[config.mk]
export PLATFORM = ihp-sg13g2
export DESIGN_NAME = demux_1x8_seq_flat
export DESIGN_NICKNAME = d
export VERILOG_FILES = /design/src/rtl/demux_1x8_seq_if.sv /design/src/rtl/demux_1x8_seq.sv /design/src/flat_wrapper.sv
export SDC_FILE = /design/constraint.sdc
export NUM_CORES = 1
export LEC_CHECK = 0
export ABC_AREA = 1
export BUFFER_PORTS_ARGS = -buffer_cell sg13g2_buf_1
export CELL_PAD_IN_SITES_DETAIL_PLACEMENT = 0
export CELL_PAD_IN_SITES_GLOBAL_PLACEMENT = 1
export CORE_MARGIN = 20
export CORE_UTILIZATION = 42
export CTS_BUF_LIST = sg13g2_buf_4
export DETAILED_ROUTE_END_ITERATION = 8
export GPL_ROUTABILITY_DRIVEN = 0
export PLACE_DENSITY_LB_ADDON = 0.1
export SETUP_SLACK_MARGIN = 0.02
export SLEW_MARGIN = 5
export SYNTH_ARGS = -nofsm -noshare
export SYNTH_HDL_FRONTEND = slang
export SYNTH_SLANG_ARGS = --single-unit
[constraint.sdc]
create_clock -name clk -period 0.9 [get_ports clk]
set_input_delay 0 -clock clk [delete_from_list [all_inputs] [get_ports clk]]
set_output_delay 0 -clock clk [all_outputs]
set_load 0.05 [all_outputs]
[src/rtl/demux_1x8_seq_if.sv]
// Handshake and lane bus of the demux_1x8_seq block.
// The slave modport is the demux itself; the master modport is the producer and frame consumer side.
interface demux_1x8_seq_if #(
  parameter int unsigned WIDTH = 1
) ();
  logic [WIDTH-1:0] din;
  logic             s2;
  logic             s1;
  logic             s0;
  logic             mode;
  logic             in_valid;
  logic             in_ready;
  logic [WIDTH-1:0] y0;
  logic [WIDTH-1:0] y1;
  logic [WIDTH-1:0] y2;
  logic [WIDTH-1:0] y3;
  logic [WIDTH-1:0] y4;
  logic [WIDTH-1:0] y5;
  logic [WIDTH-1:0] y6;
  logic [WIDTH-1:0] y7;
  logic [7:0]       lane_strobe;
  logic             out_valid;
  logic             out_ready;
  logic             frame_par;

  modport slave (
    input  din, s2, s1, s0, mode, in_valid, out_ready,
    output in_ready, y0, y1, y2, y3, y4, y5, y6, y7, lane_strobe, out_valid, frame_par
  );

  modport master (
    output din, s2, s1, s0, mode, in_valid, out_ready,
    input  in_ready, y0, y1, y2, y3, y4, y5, y6, y7, lane_strobe, out_valid, frame_par
  );
endinterface

[src/rtl/demux_1x8_seq.sv]
// Registered 1-to-8 demultiplexer with valid/ready handshake: explicit lane select or auto frame fill.
// Optional frame parity output is built only when DEMUX_PARITY_EN is defined.
module demux_1x8_seq #(
  parameter int unsigned WIDTH = 1,
  parameter bit          HOLD  = 1'b1
) (
  input logic            clk,
  input logic            rst_n,
  demux_1x8_seq_if.slave bus
);

  logic [7:0][WIDTH-1:0] y_q;
  logic [7:0][WIDTH-1:0] y_d;
  logic [7:0]            strobe_q;
  logic [7:0]            strobe_d;
  logic [2:0]            idx_q;
  logic [2:0]            idx_d;
  logic                  out_valid_q;
  logic                  out_valid_d;
  logic                  accept_s;
  logic                  frame_done_s;
  logic [2:0]            lane_s;

  // A held frame blocks input unless the consumer takes it in this same cycle.
  assign bus.in_ready = !out_valid_q || bus.out_ready;
  assign accept_s     = bus.in_valid && bus.in_ready;
  assign lane_s       = bus.mode ? idx_q : {bus.s2, bus.s1, bus.s0};

  // Next-state for lanes, strobe, fill index and frame-valid flag.
  always_comb begin
    y_d          = y_q;
    strobe_d     = 8'd0;
    idx_d        = idx_q;
    out_valid_d  = out_valid_q;
    frame_done_s = 1'b0;
    if (accept_s) begin
      if (!HOLD && !bus.mode) begin
        y_d = {(8 * WIDTH){1'b0}};
      end else begin
        y_d = y_q;
      end
      y_d[lane_s] = bus.din;
      strobe_d    = 8'd1 << lane_s;
      if (bus.mode) begin
        idx_d        = idx_q + 3'd1;
        frame_done_s = (idx_q == 3'd7);
      end else begin
        idx_d = 3'd0;
      end
    end else if (!bus.mode) begin
      idx_d = 3'd0;
    end else begin
      idx_d = idx_q;
    end
    // A frame completing on the release edge keeps out_valid high.
    if (frame_done_s) begin
      out_valid_d = 1'b1;
    end else if (out_valid_q && bus.out_ready) begin
      out_valid_d = 1'b0;
    end else begin
      out_valid_d = out_valid_q;
    end
  end

  // State registers.
  always_ff @(posedge clk or negedge rst_n) begin
    if (!rst_n) begin
      y_q         <= {(8 * WIDTH){1'b0}};
      strobe_q    <= 8'd0;
      idx_q       <= 3'd0;
      out_valid_q <= 1'b0;
    end else begin
      y_q         <= y_d;
      strobe_q    <= strobe_d;
      idx_q       <= idx_d;
      out_valid_q <= out_valid_d;
    end
  end

  assign bus.y0          = y_q[0];
  assign bus.y1          = y_q[1];
  assign bus.y2          = y_q[2];
  assign bus.y3          = y_q[3];
  assign bus.y4          = y_q[4];
  assign bus.y5          = y_q[5];
  assign bus.y6          = y_q[6];
  assign bus.y7          = y_q[7];
  assign bus.lane_strobe = strobe_q;
  assign bus.out_valid   = out_valid_q;

`ifdef DEMUX_PARITY_EN
  logic par_q;
  logic par_d;

  function automatic logic frame_parity(input logic [7:0][WIDTH-1:0] lanes);
    return ^lanes;
  endfunction

  // Parity tracks the frame being raised, or every explicit-mode write.
  always_comb begin
    par_d = par_q;
    if (frame_done_s || (accept_s && !bus.mode)) begin
      par_d = frame_parity(y_d);
    end else begin
      par_d = par_q;
    end
  end

  // Parity register.
  always_ff @(posedge clk or negedge rst_n) begin
    if (!rst_n) begin
      par_q <= 1'b0;
    end else begin
      par_q <= par_d;
    end
  end

  assign bus.frame_par = par_q;
`else
  assign bus.frame_par = 1'b0;
`endif

endmodule

[src/flat_wrapper.sv]
// flat-port wrapper written by rule: the top's interface ports become plain ports
module demux_1x8_seq_flat 
#(
  parameter int unsigned WIDTH = 1,
  parameter bit          HOLD  = 1'b1
)
  (clk, rst_n, bus_din, bus_s2, bus_s1, bus_s0, bus_mode, bus_in_valid, bus_out_ready, bus_in_ready, bus_y0, bus_y1, bus_y2, bus_y3, bus_y4, bus_y5, bus_y6, bus_y7, bus_lane_strobe, bus_out_valid, bus_frame_par);
  demux_1x8_seq_if #(.WIDTH(WIDTH)) bus_i ();
  input logic clk;
  input logic rst_n;
  input wire logic [$bits(bus_i.din)-1:0] bus_din;
  input wire logic [$bits(bus_i.s2)-1:0] bus_s2;
  input wire logic [$bits(bus_i.s1)-1:0] bus_s1;
  input wire logic [$bits(bus_i.s0)-1:0] bus_s0;
  input wire logic [$bits(bus_i.mode)-1:0] bus_mode;
  input wire logic [$bits(bus_i.in_valid)-1:0] bus_in_valid;
  input wire logic [$bits(bus_i.out_ready)-1:0] bus_out_ready;
  output wire logic [$bits(bus_i.in_ready)-1:0] bus_in_ready;
  output wire logic [$bits(bus_i.y0)-1:0] bus_y0;
  output wire logic [$bits(bus_i.y1)-1:0] bus_y1;
  output wire logic [$bits(bus_i.y2)-1:0] bus_y2;
  output wire logic [$bits(bus_i.y3)-1:0] bus_y3;
  output wire logic [$bits(bus_i.y4)-1:0] bus_y4;
  output wire logic [$bits(bus_i.y5)-1:0] bus_y5;
  output wire logic [$bits(bus_i.y6)-1:0] bus_y6;
  output wire logic [$bits(bus_i.y7)-1:0] bus_y7;
  output wire logic [$bits(bus_i.lane_strobe)-1:0] bus_lane_strobe;
  output wire logic [$bits(bus_i.out_valid)-1:0] bus_out_valid;
  output wire logic [$bits(bus_i.frame_par)-1:0] bus_frame_par;
  assign bus_i.din = bus_din;
  assign bus_i.s2 = bus_s2;
  assign bus_i.s1 = bus_s1;
  assign bus_i.s0 = bus_s0;
  assign bus_i.mode = bus_mode;
  assign bus_i.in_valid = bus_in_valid;
  assign bus_i.out_ready = bus_out_ready;
  assign bus_in_ready = bus_i.in_ready;
  assign bus_y0 = bus_i.y0;
  assign bus_y1 = bus_i.y1;
  assign bus_y2 = bus_i.y2;
  assign bus_y3 = bus_i.y3;
  assign bus_y4 = bus_i.y4;
  assign bus_y5 = bus_i.y5;
  assign bus_y6 = bus_i.y6;
  assign bus_y7 = bus_i.y7;
  assign bus_lane_strobe = bus_i.lane_strobe;
  assign bus_out_valid = bus_i.out_valid;
  assign bus_frame_par = bus_i.frame_par;
  demux_1x8_seq #(.WIDTH(WIDTH), .HOLD(HOLD)) u_core (.clk(clk), .rst_n(rst_n), .bus(bus_i));
endmodule
[ihp-sg13g2_excerpts/config.mk]
# Some lines of ihp-sg13g2/config.mk
# The design's config.mk overrides what is set with ?=.
export DONT_USE_CELLS += \
sg13g2_lgcp_1 \
sg13g2_sighold \
sg13g2_slgcp_1 \
sg13g2_dfrbp_2
export IO_PLACER_V ?= Metal2
export IO_PLACER_H ?= Metal3
export MIN_ROUTING_LAYER    ?= Metal2
export MAX_ROUTING_LAYER    ?= Metal5
[ihp-sg13g2_excerpts/tech.lef]
# Some lines of ihp-sg13g2/lef/sg13g2_tech.lef
LAYER Metal1
  TYPE ROUTING ;
  DIRECTION HORIZONTAL ;
  PITCH 0.42 ;
  WIDTH 0.16 ;
END Metal1
LAYER Metal2
  TYPE ROUTING ;
  DIRECTION VERTICAL ;
  PITCH 0.48 ;
  WIDTH 0.20 ;
END Metal2
LAYER Metal3
  TYPE ROUTING ;
  DIRECTION HORIZONTAL ;
  PITCH 0.42 ;
  WIDTH 0.20 ;
END Metal3
LAYER Metal4
  TYPE ROUTING ;
  DIRECTION VERTICAL ;
  PITCH 0.48 ;
  WIDTH 0.20 ;
END Metal4
LAYER Metal5
  TYPE ROUTING ;
  DIRECTION HORIZONTAL ;
  PITCH 0.42 ;
  WIDTH 0.20 ;
END Metal5
# Some lines of ihp-sg13g2/lef/sg13g2_stdcell.lef
SITE CoreSite
  CLASS CORE ;
  SIZE 0.48 BY 3.78 ;
END CoreSite
[ihp-sg13g2_excerpts/setRC.tcl]
# Some lines of ihp-sg13g2/setRC.tcl
# Resistance in kohm and capacitance in pF, per um of wire. Final timing uses extracted values instead.
set_layer_rc -layer Metal2 -resistance 2.53519E-03 -capacitance 1.69121E-04
set_layer_rc -layer Metal3 -resistance 1.54329E-03 -capacitance 1.82832E-04
set_layer_rc -layer Metal4 -resistance 6.31424E-04 -capacitance 1.66454E-04
set_layer_rc -layer Metal5 -resistance 6.84051E-04 -capacitance 8.57431E-05
set_wire_rc -signal -resistance 2.07259E-03 -capacitance 1.73072E-04
set_wire_rc -clock -resistance 2.48603E-03 -capacitance 1.44812E-04
[ihp-sg13g2_excerpts/cells.lib]
/* Parts of the Liberty data used for synthesis and timing (excerpt, values as in the source).
   Cells: for some kinds of gate, the type with the most total area after synthesis of the first
   run. It also covers part of the worst setup path after synthesis of the first run. Some of that
   path's arcs have their delay table, with only the index points near the path's slews and loads.
   Other cells, attributes and tables are omitted. */
/* ihp-sg13g2/lib/sg13g2_stdcell_typ_1p20V_25C.lib */
library (sg13g2_stdcell_typ_1p20V_25C) {
  delay_model : table_lookup;
  capacitive_load_unit (1,pf);
  leakage_power_unit : "1pW";
  time_unit : "1ns";
  voltage_unit : "1V";
  nom_temperature : 25;
  nom_voltage : 1.2;
  operating_conditions (sg13g2_stdcell_typ_1p20V_25C) {
    process : 1;
    temperature : 25;
    voltage : 1.2;
  }
  lu_table_template (TIMING_DELAY_7x7ds1) {
    variable_1 : input_net_transition;
    variable_2 : total_output_net_capacitance;
  }
  cell (sg13g2_dfrbpq_1) {
    area : 48.9888;
    cell_leakage_power : 510.516;
    pin (Q) {
      direction : "output";
      function : "IQ";
      timing () {
        related_pin : "CLK";
        timing_sense : non_unate;
        timing_type : rising_edge;
        cell_rise (TIMING_DELAY_7x7ds1) {
          index_1 ("0.0186, 0.0966, 0.174");
          index_2 ("0.0234, 0.039, 0.0648, 0.108");
          values ( \
            "0.221556, 0.264872, 0.336742, 0.456284", \
            "0.259702, 0.303134, 0.374646, 0.494267", \
            "0.28525, 0.328671, 0.400172, 0.519756" \
          );
        }
      }
    }
    pin (CLK) {
      direction : "input";
      capacitance : 0.00276968;
      rise_capacitance : 0.00296935;
      fall_capacitance : 0.00253673;
    }
    pin (D) {
      direction : "input";
      capacitance : 0.00141962;
      rise_capacitance : 0.00140953;
      fall_capacitance : 0.00142972;
    }
    pin (RESET_B) {
      direction : "input";
      capacitance : 0.00508666;
      rise_capacitance : 0.00509659;
      fall_capacitance : 0.00507838;
    }
    ff (IQ,IQN) {
      clear : "RESET_B'";
      clocked_on : "CLK";
      next_state : "D";
    }
  }
  cell (sg13g2_nand2_1) {
    area : 7.2576;
    cell_leakage_power : 81.2456;
    pin (Y) {
      direction : "output";
      function : "!(A*B)";
      timing () {
        related_pin : "A";
        timing_sense : negative_unate;
        timing_type : combinational;
        cell_rise (TIMING_DELAY_7x7ds1) {
          index_1 ("0.0186, 0.0966");
          index_2 ("0.001, 0.0234");
          values ( \
            "0.022718, 0.0868603", \
            "0.0437056, 0.129513" \
          );
        }
        cell_fall (TIMING_DELAY_7x7ds1) {
          index_1 ("0.0186, 0.0966, 0.174");
          index_2 ("0.001, 0.0234");
          values ( \
            "0.0301493, 0.124142", \
            "0.0529312, 0.165599", \
            "0.0657727, 0.201198" \
          );
        }
      }
      timing () {
        related_pin : "B";
        timing_sense : negative_unate;
        timing_type : combinational;
        cell_rise (TIMING_DELAY_7x7ds1) {
          index_1 ("0.0186, 0.0966, 0.174");
          index_2 ("0.001, 0.0234, 0.039");
          values ( \
            "0.0264791, 0.090237, 0.133536", \
            "0.0522366, 0.133473, 0.178013", \
            "0.0659379, 0.1681, 0.217453" \
          );
        }
      }
    }
    pin (A) {
      direction : "input";
      capacitance : 0.00288593;
      rise_capacitance : 0.00292764;
      fall_capacitance : 0.00284422;
    }
    pin (B) {
      direction : "input";
      capacitance : 0.00297812;
      rise_capacitance : 0.00309603;
      fall_capacitance : 0.0028602;
    }
  }
  cell (sg13g2_nand2_2) {
    area : 10.8864;
    pin (Y) {
      direction : "output";
      function : "!(A*B)";
      timing () {
        related_pin : "A";
        timing_sense : negative_unate;
        timing_type : combinational;
        cell_rise (TIMING_DELAY_7x7ds1) {
          index_1 ("0.174, 0.3294");
          index_2 ("0.001, 0.0468, 0.078");
          values ( \
            "0.0479238, 0.162963, 0.213153", \
            "0.0586559, 0.215349, 0.278572" \
          );
        }
      }
      timing () {
        related_pin : "B";
        timing_sense : negative_unate;
        timing_type : combinational;
        cell_fall (TIMING_DELAY_7x7ds1) {
          index_1 ("0.174, 0.3294");
          index_2 ("0.0468, 0.078, 0.1296");
          values ( \
            "0.201703, 0.271956, 0.383336", \
            "0.253501, 0.332187, 0.450887" \
          );
        }
      }
    }
    pin (A) {
      direction : "input";
      capacitance : 0.00559162;
      rise_capacitance : 0.00568422;
      fall_capacitance : 0.00549903;
    }
    pin (B) {
      direction : "input";
      capacitance : 0.00571313;
      rise_capacitance : 0.00595231;
      fall_capacitance : 0.00547395;
    }
  }
  cell (sg13g2_nor2_2) {
    area : 10.8864;
    cell_leakage_power : 165.861;
    pin (Y) {
      direction : "output";
      function : "!(A+B)";
      timing () {
        related_pin : "A";
        timing_sense : negative_unate;
        timing_type : combinational;
        cell_fall (TIMING_DELAY_7x7ds1) {
          index_1 ("0.0966, 0.174");
          index_2 ("0.001, 0.0234");
          values ( \
            "0.0488899, 0.091966", \
            "0.0630889, 0.119788" \
          );
        }
      }
    }
    pin (A) {
      direction : "input";
      capacitance : 0.00580332;
      rise_capacitance : 0.0057576;
      fall_capacitance : 0.00584904;
    }
    pin (B) {
      direction : "input";
      capacitance : 0.00560432;
      rise_capacitance : 0.00575112;
      fall_capacitance : 0.00545751;
    }
  }
}
The excerpt's cells in the synthesized netlist of the first run

Cells by type:

| cell type        | count | total area (um^2) |
|---|---|---|
| dfrbpq_1         | 20    | 979.8 |
| nand2_1          | 36    | 261.3 |
| nand2_2          | 12    | 130.6 |
| nor2_2           | 9     | 98.0 |
| other types (10) | 36    | 301.2 |
| all cells        | 113   | 1,770.9 |

Slew, load and delay along the worst setup path after synthesis of the first run

OpenSTA, ideal clock, no wires.

Path kind: reg-to-reg
Launch clock arrival: 0.0000 ns

Arcs:

| cell type | pins     | edge in and out | input slew (ns) | load capacitance (pF) | cell delay (ns) |
|---|---|---|---|---|---|
| dfrbpq_1  | CLK to Q | rise to rise    | 0.0000          | 0.0560                | 0.3030 |
| nand2_2   | B to Y   | rise to fall    | 0.2336          | 0.0586                | 0.2494 |
| nand2_2   | A to Y   | fall to rise    | 0.2007          | 0.0317                | 0.1317 |
| nor2_2    | A to Y   | rise to fall    | 0.1059          | 0.0115                | 0.0716 |
| nand2_1   | B to Y   | fall to rise    | 0.0458          | 0.0058                | 0.0506 |
| nand2_1   | A to Y   | rise to fall    | 0.0421          | 0.0028                | 0.0452 |
| nand2_1   | A to Y   | fall to rise    | 0.0536          | 0.0014                | 0.0335 |

Arrival time: 0.8850 ns
Data required time: 0.7819 ns
Slack: -0.1031 ns

==> flow_metrics.py, run 1 <==
metrics = {
    "worst_setup_path": {
        "r2r_cells": 7,
        "cp_slowest_cell": "dfrbpq_2",
        "crit_path_end": "u_core.bus.y1",
        "reg2reg_slack_ns": 0.10,
        "crit_buf_inv": 1,
        "r2r-start": "u_core.idx_q[0]",
        "crit_path_frequent_cell": "nand2_1",
        "critPathLaunch": "u_core.idx_q[0]",
        "cp-start-kind": "register",
        "crit_chain": "inv_1 -> nand2_1 -> nand2_2 -> nor2_2 -> nand2_1 -> nand2_1 -> nand2_1",
        "critical_path_class": "register to register",
        "worst_setup_path_end_kind": "register",
        "timing.rr.end": "u_core.bus.y1",
        "path_depth": 7,
        "cp.arrival_ns": 0.87,
        "cp_top_family": "simple AND/OR/NAND/NOR gates",
        "cp_max_fo": 5,
        "required_ns": 0.98,
        "critPathMaxStageDelay_ns": 0.21,
    },
    "synthesis": {
        "synth_cells": 113,
        "synth_fp_nets": 122,
        "synth_top_area_share_pct": 55.3,
        "synth-seq-cells": 20,
        "synth_area_leaders": "dfrbpq_1, nand2_1, nand2_2, nor2_2, inv_1",
        "yosys_warnings": 1,
        "syn_area_um2": 1770,
        "yosysSeqAreaShare_pct": 55.3,
        "yosysUniqueCellTypes": 14,
        "synth_area_leader_cell": "dfrbpq_1",
        "synth.avg_cell_area_um2": 15.7,
    },
    "grt": {
        "grt_pass1_vias": 739,
        "antenna_found_initial": 0,
        "grt_max_degree": 9,
        "grt_use_total_pct": 3.84,
        "grt_pass1_wl_mm": 4.31,
        "overflow": 0,
    },
    "drt": {
        "drt_iter0_drc": 35,
        "num_vias": 718,
        "drt_first_pass_iters": 3,
        "vias_per_cell": 4.88,
        "wl_per_cell_um": 19.1,
        "wirelength_mm": 2.81,
        "drc": 0,
        "ant_nets": 0,
    },
    "sta": {
        "tns_ns": 0,
        "finalSetupViolCount": 0,
        "hold_viol": 0,
        "drv_fanout": 0,
        "layout_min_cycle_time_ns": 0.795,
        "fin_crit_sh_pct": 88.4,
        "max_slew.worst_pin.slew_ns": 0.230,
        "slew_headroom_pct": 90.8,
        "fmax_mhz": 1260,
        "drv_slew": 0,
        "rsz0062_at_grt": "true",
        "final.setup_skew_ns": 0.00121,
        "hold_slack_ns": 0.0129,
    },
    "pwr": {
        "power.total_mw": 2.21,
        "leakage_nw": 123,
        "ir_drop_mv": 10.9,
        "powerDensity_nw_per_um2": 1080,
    },
    "floorplanning": {
        "die_area_um2": 11000,
        "die_x_um": 105,
        "rows": 16,
        "core_area_um2": 3890,
        "n_tap_cell": 0,
        "start_util_pct": 45.5,
        "die_h_um": 105,
        "ios": 28,
    },
    "clocking": {
        "clock_sinks": 20,
        "cts_setup_buffers": 0,
        "cts_tree": "done",
        "clockBufferDepth": 2,
        "htree_levels": 2,
        "cts_buffers": 5,
        "ctsRootBufferMaster": "buf_4",
        "clock_latency_ns": 0.19,
        "path_clk_slew_ns": 0.04,
    },
    "finish": {
        "area_growth_pct": 15.1,
        "drive_above_1_share_pct": 21.1,
        "layout.cells.non_filler": 147,
        "fillers": 236,
        "final_nets": 155,
        "antennaDiodeCount": 0,
        "design_area_um2": 2040,
    },
    "outcome": {
        "status": "complete, no violations",
    },
    "place": {
        "port_buffers": 26,
        "dpl.cell_count": 139,
        "dp_hpwl_mm": 2.30,
        "placed_area_um2": 1950,
    },
    "job": {
        "max_cap_violations": 0,
    },
    "min_path": {
        "hold_class": "primary input to register",
    },
}
==> worst min-delay path: stages <==
cell and delay, ns:
buf_1 0.06, inv_2 0.03, nand2_2 0.04, o21ai_1 0.04
==> report_power, final <==
| group | switching, mW | internal (mW) | total, mW |
|---|---|---|---|
| Combinational | 0.313 | 0.0959 | 0.409 |
| Clock | 0.191 | 0.214 | 0.405 |
| Sequential | 0.0342 | 1.36 | 1.39 |
| Total | 0.539 | 1.67 | 2.21 |
==> layout by cell type (no fill, tap or decap) <==
cell type,n
nand2_1,36
buf_1,28
inv_1,18
dfrbpq_1,17
nand2_2,12
nor2_2,9
nand3_1,9
buf_4,5
o21ai_1,4
dfrbpq_2,3
xnor2_1,2
inv_8,1
inv_2,1
nand2b_1,1
tielo,1
==> worst min path at each step <==
stage,start,endpoint,slack (ns),cells after the start
after floorplan,rst_n,u_core.bus.lane_strobe[0],0.1,0
after global placement,bus_out_ready,u_core.bus.out_valid,0.20,4
after detailed placement,bus_out_ready,u_core.bus.out_valid,0.21,4
after CTS,bus_out_ready,u_core.bus.out_valid,0.006,4
after global routing,bus_out_ready,u_core.bus.out_valid,0.02,4
final,bus_out_ready,u_core.bus.out_valid,0.01,4
==> per-layer routing <==
layer	GRT usage, %	wire [um]	up-vias
Metal1	-	-	421
Metal2	9.53	1510	297
Metal3	6.27	1310	0
Metal4	0	0	0
Metal5	0	0	-
==> flip-flops by register name, summed over array words and instances (netlist names) <==
name,flops
u_core.bus.lane_strobe,8
u_core.idx_q,3
u_core.bus.out_valid,1
u_core.bus.y0,1
u_core.bus.y1,1
u_core.bus.y2,1
u_core.bus.y3,1
u_core.bus.y4,1
u_core.bus.y5,1
u_core.bus.y6,1
u_core.bus.y7,1
==> synthesized netlist by cell type, drive strengths merged <==
| library cell | number |
|---|---|
| nand2 | 48 |
| dfrbpq | 20 |
| inv | 17 |
| nand3 | 9 |
| nor2 | 9 |
| o21ai | 4 |
| buf | 2 |
| xnor2 | 2 |
| nand2b | 1 |
| tielo | 1 |
==> metrics by stage <==
step / setup WS [ns] / utilization (%)
2_1_floorplan: 0.00182 / -
3_3_place_gp: 0.0730 / 50.0
3_5_place_dp: 0.0670 / 50.0
4_1_cts: 0.0547 / 52.3
5_1_grt: 0.0184 / 52.4
6_report: 0.105 / 52.4
==> area by class of cell <==
cell class | instances | area, um2 | share of cell area (%)
multi-input cells | 73 | 646 | 31.7
flip-flops and latches | 20 | 985 | 48.4
inverters | 17 | 107 | 5.25
clock buffers | 5 | 72.6 | 3.56
tie cells | 1 | 7.26 | 0.356
repair buffers | 28 | 203 | 9.97
clock inverters | 3 | 16.3 | 0.801
==> kinds of logic (layout without fill, tap and decap cells) <==
group	count (synthesis)	after routing	synth area share, %
simple gates	67	67	32.8
flops	20	20	55.3
buf+inv	19	53	7.79
compound gates	4	4	2.05
xor+xnor	2	2	1.64
other cells	1	1	0.410
==> repair_timing <==
item                                    CTS  global route
endpoints found under the setup margin    0             6
gates resized for setup                   0             2
hold buffers                              0             0
Note: power is estimated with default switching activity, not from simulation.
==> inputs of run 2 (changes only) <==
--- a/config.mk
+++ b/config.mk
@@ -10,7 +10,7 @@
 export CELL_PAD_IN_SITES_DETAIL_PLACEMENT = 0
 export CELL_PAD_IN_SITES_GLOBAL_PLACEMENT = 1
 export CORE_MARGIN = 20
-export CORE_UTILIZATION = 42
+export CORE_UTILIZATION = 40
 export CTS_BUF_LIST = sg13g2_buf_4
 export DETAILED_ROUTE_END_ITERATION = 8
 export GPL_ROUTABILITY_DRIVEN = 0
==> run 2 against run 1 <==
Sequential power barely moved. Critical path depth did not move. Setup slack improved by 0.014 ns. Die area rose by 3.1%. Largest cell class unchanged. Largest power group unchanged.
==> flow_metrics.py, run 2 (same netlist as run 1, synthesis figures left out) <==
metrics = {
    "outcome": {
        "status": "complete, no violations",
    },
    "clocking": {
        "clock_latency_ns": 0.19,
        "clock_sinks": 20,
        "ctsRootBufferMaster": "buf_4",
        "clockBufferDepth": 2,
        "htree_levels": 2,
        "cts_tree": "done",
        "path_clk_slew_ns": 0.04,
        "cts_buffers": 5,
        "cts_hold_buf": 0,
    },
    "sta": {
        "fmax_mhz": 1280,
        "slew_headroom_pct": 91.1,
        "tns_ns": 0,
        "fin_crit_sh_pct": 86.8,
        "layout_min_cycle_time_ns": 0.781,
        "setup_ws_ns": 0.119,
        "rsz0062_at_grt": "false",
        "drv_slew": 0,
        "max_slew.worst_pin.slew_ns": 0.223,
        "hold_viol": 0,
        "final.setup_skew_ns": 0.00458,
        "drv_fanout": 0,
        "finalSetupViolCount": 0,
    },
    "worst_setup_path": {
        "worst_setup_path_end_kind": "register",
        "cp.arrival_ns": 0.85,
        "crit_chain": "inv_1 -> nand2_1 -> nand2_2 -> nor2_2 -> nand2_2 -> nand2_1 -> nand2_1",
        "critical_path_class": "register to register",
        "cp-start-kind": "register",
        "critPathMaxStageDelay_ns": 0.21,
        "cp_top_family": "simple AND/OR/NAND/NOR gates",
        "cp_max_fo": 5,
        "crit_path_frequent_cell": "nand2_1",
        "required_ns": 0.97,
        "cp_slowest_cell": "dfrbpq_2",
        "crit_buf_inv": 1,
    },
    "finish": {
        "antennaDiodeCount": 0,
        "final_common_cell": "nand2_1",
        "largest_reg_flops": 8,
        "area_growth_pct": 16.8,
        "layout.cells.non_filler": 149,
        "final_nets": 157,
        "mostFrequentLayoutCells": "nand2_1, buf_1, inv_1",
        "drive_above_1_share_pct": 24.8,
        "fin_util_pct": 51.6,
    },
    "grt": {
        "grtUsagemetal3_pct": 6.36,
        "grt_max_degree": 9,
        "grt_pass1_vias": 786,
        "grt_pass1_wl_mm": 4.77,
        "grt_use_total_pct": 4.01,
        "use_metal2_pct": 10.2,
        "antenna_found_initial": 0,
        "overflow": 0,
        "busiest_layer": "Metal2",
        "metal4_usage_pct": 0,
    },
    "drt": {
        "wirelength_mm": 2.94,
        "num_vias": 729,
        "ant_nets": 0,
        "wl_metal4_um": 0,
        "wl_metal3_mm": 1.31,
        "drt_iter0_drc": 25,
        "wl_per_cell_um": 19.7,
        "wl_metal2_mm": 1.64,
        "drt_first_pass_iters": 2,
        "vias_per_cell": 4.89,
        "drc": 0,
    },
    "floorplanning": {
        "ios": 28,
        "die_h_um": 107,
        "die_x_um": 107,
        "start_util_pct": 44.2,
        "n_tap_cell": 0,
        "rows": 16,
        "core_area_um2": 4010,
        "die_area_um2": 11300,
    },
    "pwr": {
        "leakage_nw": 129,
        "power.total_mw": 2.22,
        "powerDensity_nw_per_um2": 1070,
        "ir_drop_mv": 10.4,
    },
    "min_path": {
        "hold_class": "primary input to register",
    },
    "place": {
        "dpl.cell_count": 139,
        "port_buffers": 26,
        "dp_hpwl_mm": 2.46,
        "post-place-ws_ns": 0.0456,
    },
    "job": {
        "max_cap_violations": 0,
    },
}
run 2: cell count changes in the layout (fill, tap and decap cells not counted):
cell | before | now
buf_2 | 0 | 2
dfrbpq_1 | 17 | 16
dfrbpq_2 | 3 | 4
nand2_1 | 36 | 33
nand2_2 | 12 | 15
run 2: area by class of cell:
class                      count  area (um2)
fill                         242        1940
sequential                    20         987
multi-input combinational     73         657
timing repair buffer          30         221
inverter                      17         107
clock buffer                   5        72.6
clock inverter                 3        16.3
tie                            1        7.26
run 2: layer usage:
layer	vias to the layer above	part of all wire, %
Metal5	-	0
Metal4	0	0
Metal3	0	44
Metal2	303	56
Metal1	426	-
run 2: timing repair:
| action | CTS | global route |
|---|---|---|
| endpoints found under the setup margin | 0 | 8 |
| resized for setup | 0 | 6 |
| setup buffers | 0 | 2 |
run 2: tightest hold or removal path, delay by kind of cell:
kind | cells | cell delay, ns
compound gates | 1 | 0.04
simple gates | 1 | 0.04
buf+inv | 2 | 0.09
run 2: stage by stage:
step                      hold WS [ns]  cell area (um2)
after floorplan                 0.0970             1770
after global placement           0.205             1950
after detailed placement         0.208             1950
after CTS                      0.00933             2040
after global routing            0.0283             2070
final                           0.0146             2070
run 2: path summary, 6_finish.rpt:
kind | startpoint | cells past startpoint | end | slack, ns
setup / recovery | u_core.idx_q[0] | 7 | u_core.bus.y5 | 0.12
hold / removal | bus_out_ready | 4 | u_core.bus.out_valid | 0.01
setup reg to reg | u_core.idx_q[0] | 7 | u_core.bus.y5 | 0.12
hold reg to reg | u_core.bus.y3 | 2 | u_core.bus.y3 | 0.29
max in group asynchronous | rst_n | 2 | u_core.bus.y3 | 0.58
min in group asynchronous | rst_n | 1 | u_core.bus.y0 | 0.12
run 2: report_power, final:
| part | internal [mW] | switching, mW |
|---|---|---|
| clock network | 0.214 | 0.197 |
| registers | 1.36 | 0.0349 |
| logic | 0.0993 | 0.319 |
==> inputs of run 3 (changes only) <==
--- a/config.mk
+++ b/config.mk
@@ -6,7 +6,7 @@
 export NUM_CORES = 1
 export LEC_CHECK = 0
 export ABC_AREA = 1
-export BUFFER_PORTS_ARGS = -buffer_cell sg13g2_buf_1
+export BUFFER_PORTS_ARGS = -buffer_cell sg13g2_buf_4
 export CELL_PAD_IN_SITES_DETAIL_PLACEMENT = 0
 export CELL_PAD_IN_SITES_GLOBAL_PLACEMENT = 1
 export CORE_MARGIN = 20
==> run 3 against run 2 <==
Die area stayed put. Clock skew grew 0.0012 ns. Critical path depth is the same. Flip-flop and latch count unchanged. Wire length increased by 1.8%. Total power up 4.0%. Sequential power barely moved. Setup slack worse by 0.015 ns. Utilization is 3.9 points higher. Register-to-register slack hardly changed. Critical path type unchanged. Combinational power rose by 19%.
==> flow_metrics.py, run 3 (same netlist as run 1, synthesis figures left out) <==
metrics = {
    "floorplanning": {
        "die_x_um": 107,
        "die_area_um2": 11300,
        "rows": 16,
        "die_h_um": 107,
        "n_tap_cell": 0,
        "ios": 28,
        "core_area_um2": 4010,
        "start_util_pct": 44.2,
    },
    "grt": {
        "grt_pass1_vias": 783,
        "grt_max_degree": 9,
        "busiest_layer": "Metal2",
        "grt_pass1_wl_mm": 4.96,
        "grtUsagemetal3_pct": 6.26,
        "overflow": 0,
        "antenna_found_initial": 0,
        "use_metal2_pct": 11.2,
        "metal4_usage_pct": 0,
        "grt_use_total_pct": 4.20,
    },
    "finish": {
        "largest_reg_flops": 8,
        "area_growth_pct": 25.7,
        "mostFrequentLayoutCells": "nand2_1, buf_4, inv_1",
        "antennaDiodeCount": 0,
        "fillers": 226,
        "final_nets": 155,
        "drive_above_1_share_pct": 38.8,
        "final_common_cell": "nand2_1",
        "fin_util_pct": 55.6,
    },
    "sta": {
        "max_slew.worst_pin.slew_ns": 0.207,
        "drv_slew": 0,
        "rsz0062_at_grt": "true",
        "hold_slack_ns": 0.0111,
        "fmax_mhz": 1260,
        "hold_viol": 0,
        "tns_ns": 0,
        "fin_crit_sh_pct": 88.4,
        "layout_min_cycle_time_ns": 0.796,
        "final.setup_skew_ns": 0.00577,
        "slew_headroom_pct": 91.7,
        "finalSetupViolCount": 0,
        "drv_fanout": 0,
    },
    "worst_setup_path": {
        "path_depth": 7,
        "critical_path_class": "register to register",
        "r2r_cells": 7,
        "crit_chain": "inv_1 -> nand2_1 -> nand2_2 -> nor2_2 -> nand2_1 -> nand2_1 -> nand2_1",
        "cp-start-kind": "register",
        "crit_buf_inv": 1,
        "required_ns": 0.98,
        "r2r-start": "u_core.idx_q[0]",
        "worst_setup_path_end_kind": "register",
        "cp_slowest_cell": "dfrbpq_2",
        "cp_top_family": "simple AND/OR/NAND/NOR gates",
        "cp.arrival_ns": 0.87,
        "critPathLaunch": "u_core.idx_q[0]",
        "critPathMaxStageDelay_ns": 0.21,
        "crit_path_end": "u_core.bus.y1",
        "timing.rr.end": "u_core.bus.y1",
        "reg2reg_slack_ns": 0.10,
        "crit_path_frequent_cell": "nand2_1",
        "cp_max_fo": 5,
    },
    "drt": {
        "wl_metal4_um": 14,
        "wl_metal3_mm": 1.31,
        "num_vias": 740,
        "drt_iter0_drc": 38,
        "vias_per_cell": 5.03,
        "ant_nets": 0,
        "wirelength_mm": 2.99,
        "drc": 0,
        "drt_first_pass_iters": 4,
        "wl_per_cell_um": 20.4,
        "wl_metal2_mm": 1.67,
    },
    "clocking": {
        "cts_tree": "done",
        "htree_levels": 2,
        "ctsRootBufferMaster": "buf_4",
        "cts_buffers": 5,
        "clockBufferDepth": 2,
        "path_clk_slew_ns": 0.05,
        "clock_latency_ns": 0.19,
        "clock_sinks": 20,
    },
    "pwr": {
        "intPower_mw": 1.75,
        "p_sw_uw": 564,
        "clock_power_share_pct": 18.1,
        "ir_drop_mv": 7.02,
        "leakage_nw": 125,
        "pwr-share-comb_pct": 21.5,
        "pwr-share-seq_pct": 60.5,
        "powerDensity_nw_per_um2": 1040,
        "power.total_mw": 2.31,
        "p_sw_share_pct": 24.4,
    },
    "min_path": {
        "hold_class": "primary input to register",
    },
    "place": {
        "dp_hpwl_mm": 2.42,
        "port_buffers": 26,
    },
    "outcome": {
        "status": "complete, no violations",
    },
    "job": {
        "max_cap_violations": 0,
    },
}
-- run 3: cell types whose count changed in the layout (fill, tap and decap cells not counted) --
cell	delta
buf_1	-26
nand2_1	+3
dfrbpq_1	+1
nand2_2	-3
buf_2	-2
dfrbpq_2	-1
buf_4	+26
-- run 3: final cells by class --
class / instances / area [um2] / share of cell area (%)
sequential: 20 / 985 / 44.3
multi-input combinational: 73 / 646 / 29.0
timing repair buffer: 28 / 392 / 17.6
inverter: 17 / 107 / 4.81
clock buffer: 5 / 72.6 / 3.26
clock inverter: 3 / 16.3 / 0.733
tie: 1 / 7.26 / 0.326
-- run 3: worst min-delay path by stage --
stage	start	endpoint	cells after the start
after floorplan	rst_n	u_core.bus.lane_strobe[0]	0
after global placement	rst_n	u_core.bus.y0	1
after detailed placement	bus_din	u_core.bus.y5	3
after CTS	bus_din	u_core.bus.y5	3
after global routing	bus_din	u_core.bus.y5	3
final	bus_din	u_core.bus.y4	3
-- run 3: power by group through the flow --
stage          Sequential, mW  Combinational, mW  Clock, mW
2_1_floorplan            1.59              0.128          0
3_3_place_gp             1.41              0.500          0
3_5_place_dp             1.41              0.504          0
4_1_cts                  1.40              0.506      0.428
5_1_grt                  1.41              0.537      0.456
6_report                 1.40              0.497      0.418
-- run 3: through the flow --
stage	std cells	area, um2	setup WS [ns]
finish	147	2230	0.104
CTS	147	2220	0.0510
detailed placement	139	2130	0.0718
global route	147	2230	0.0124
global placement	139	2130	0.0727
floorplan	113	1770	0.00182
-- run 3: tightest hold or removal path: stages --
cell and delay, ns:
buf_4 0.08, nand3_1 0.05, nand2_1 0.04
-- run 3: layer usage --
metal,share of wire (%),up-vias
Metal5,0,-
Metal4,0.47,0
Metal3,44,7
Metal2,56,312
Metal1,-,421
-- run 3: repair_timing --
action | CTS | global route
setup buffers | 0 | 0
endpoints found under the hold margin | 0 | 0
resized for setup | 0 | 2
hold buffers | 0 | 0
endpoints found under the setup margin | 0 | 6
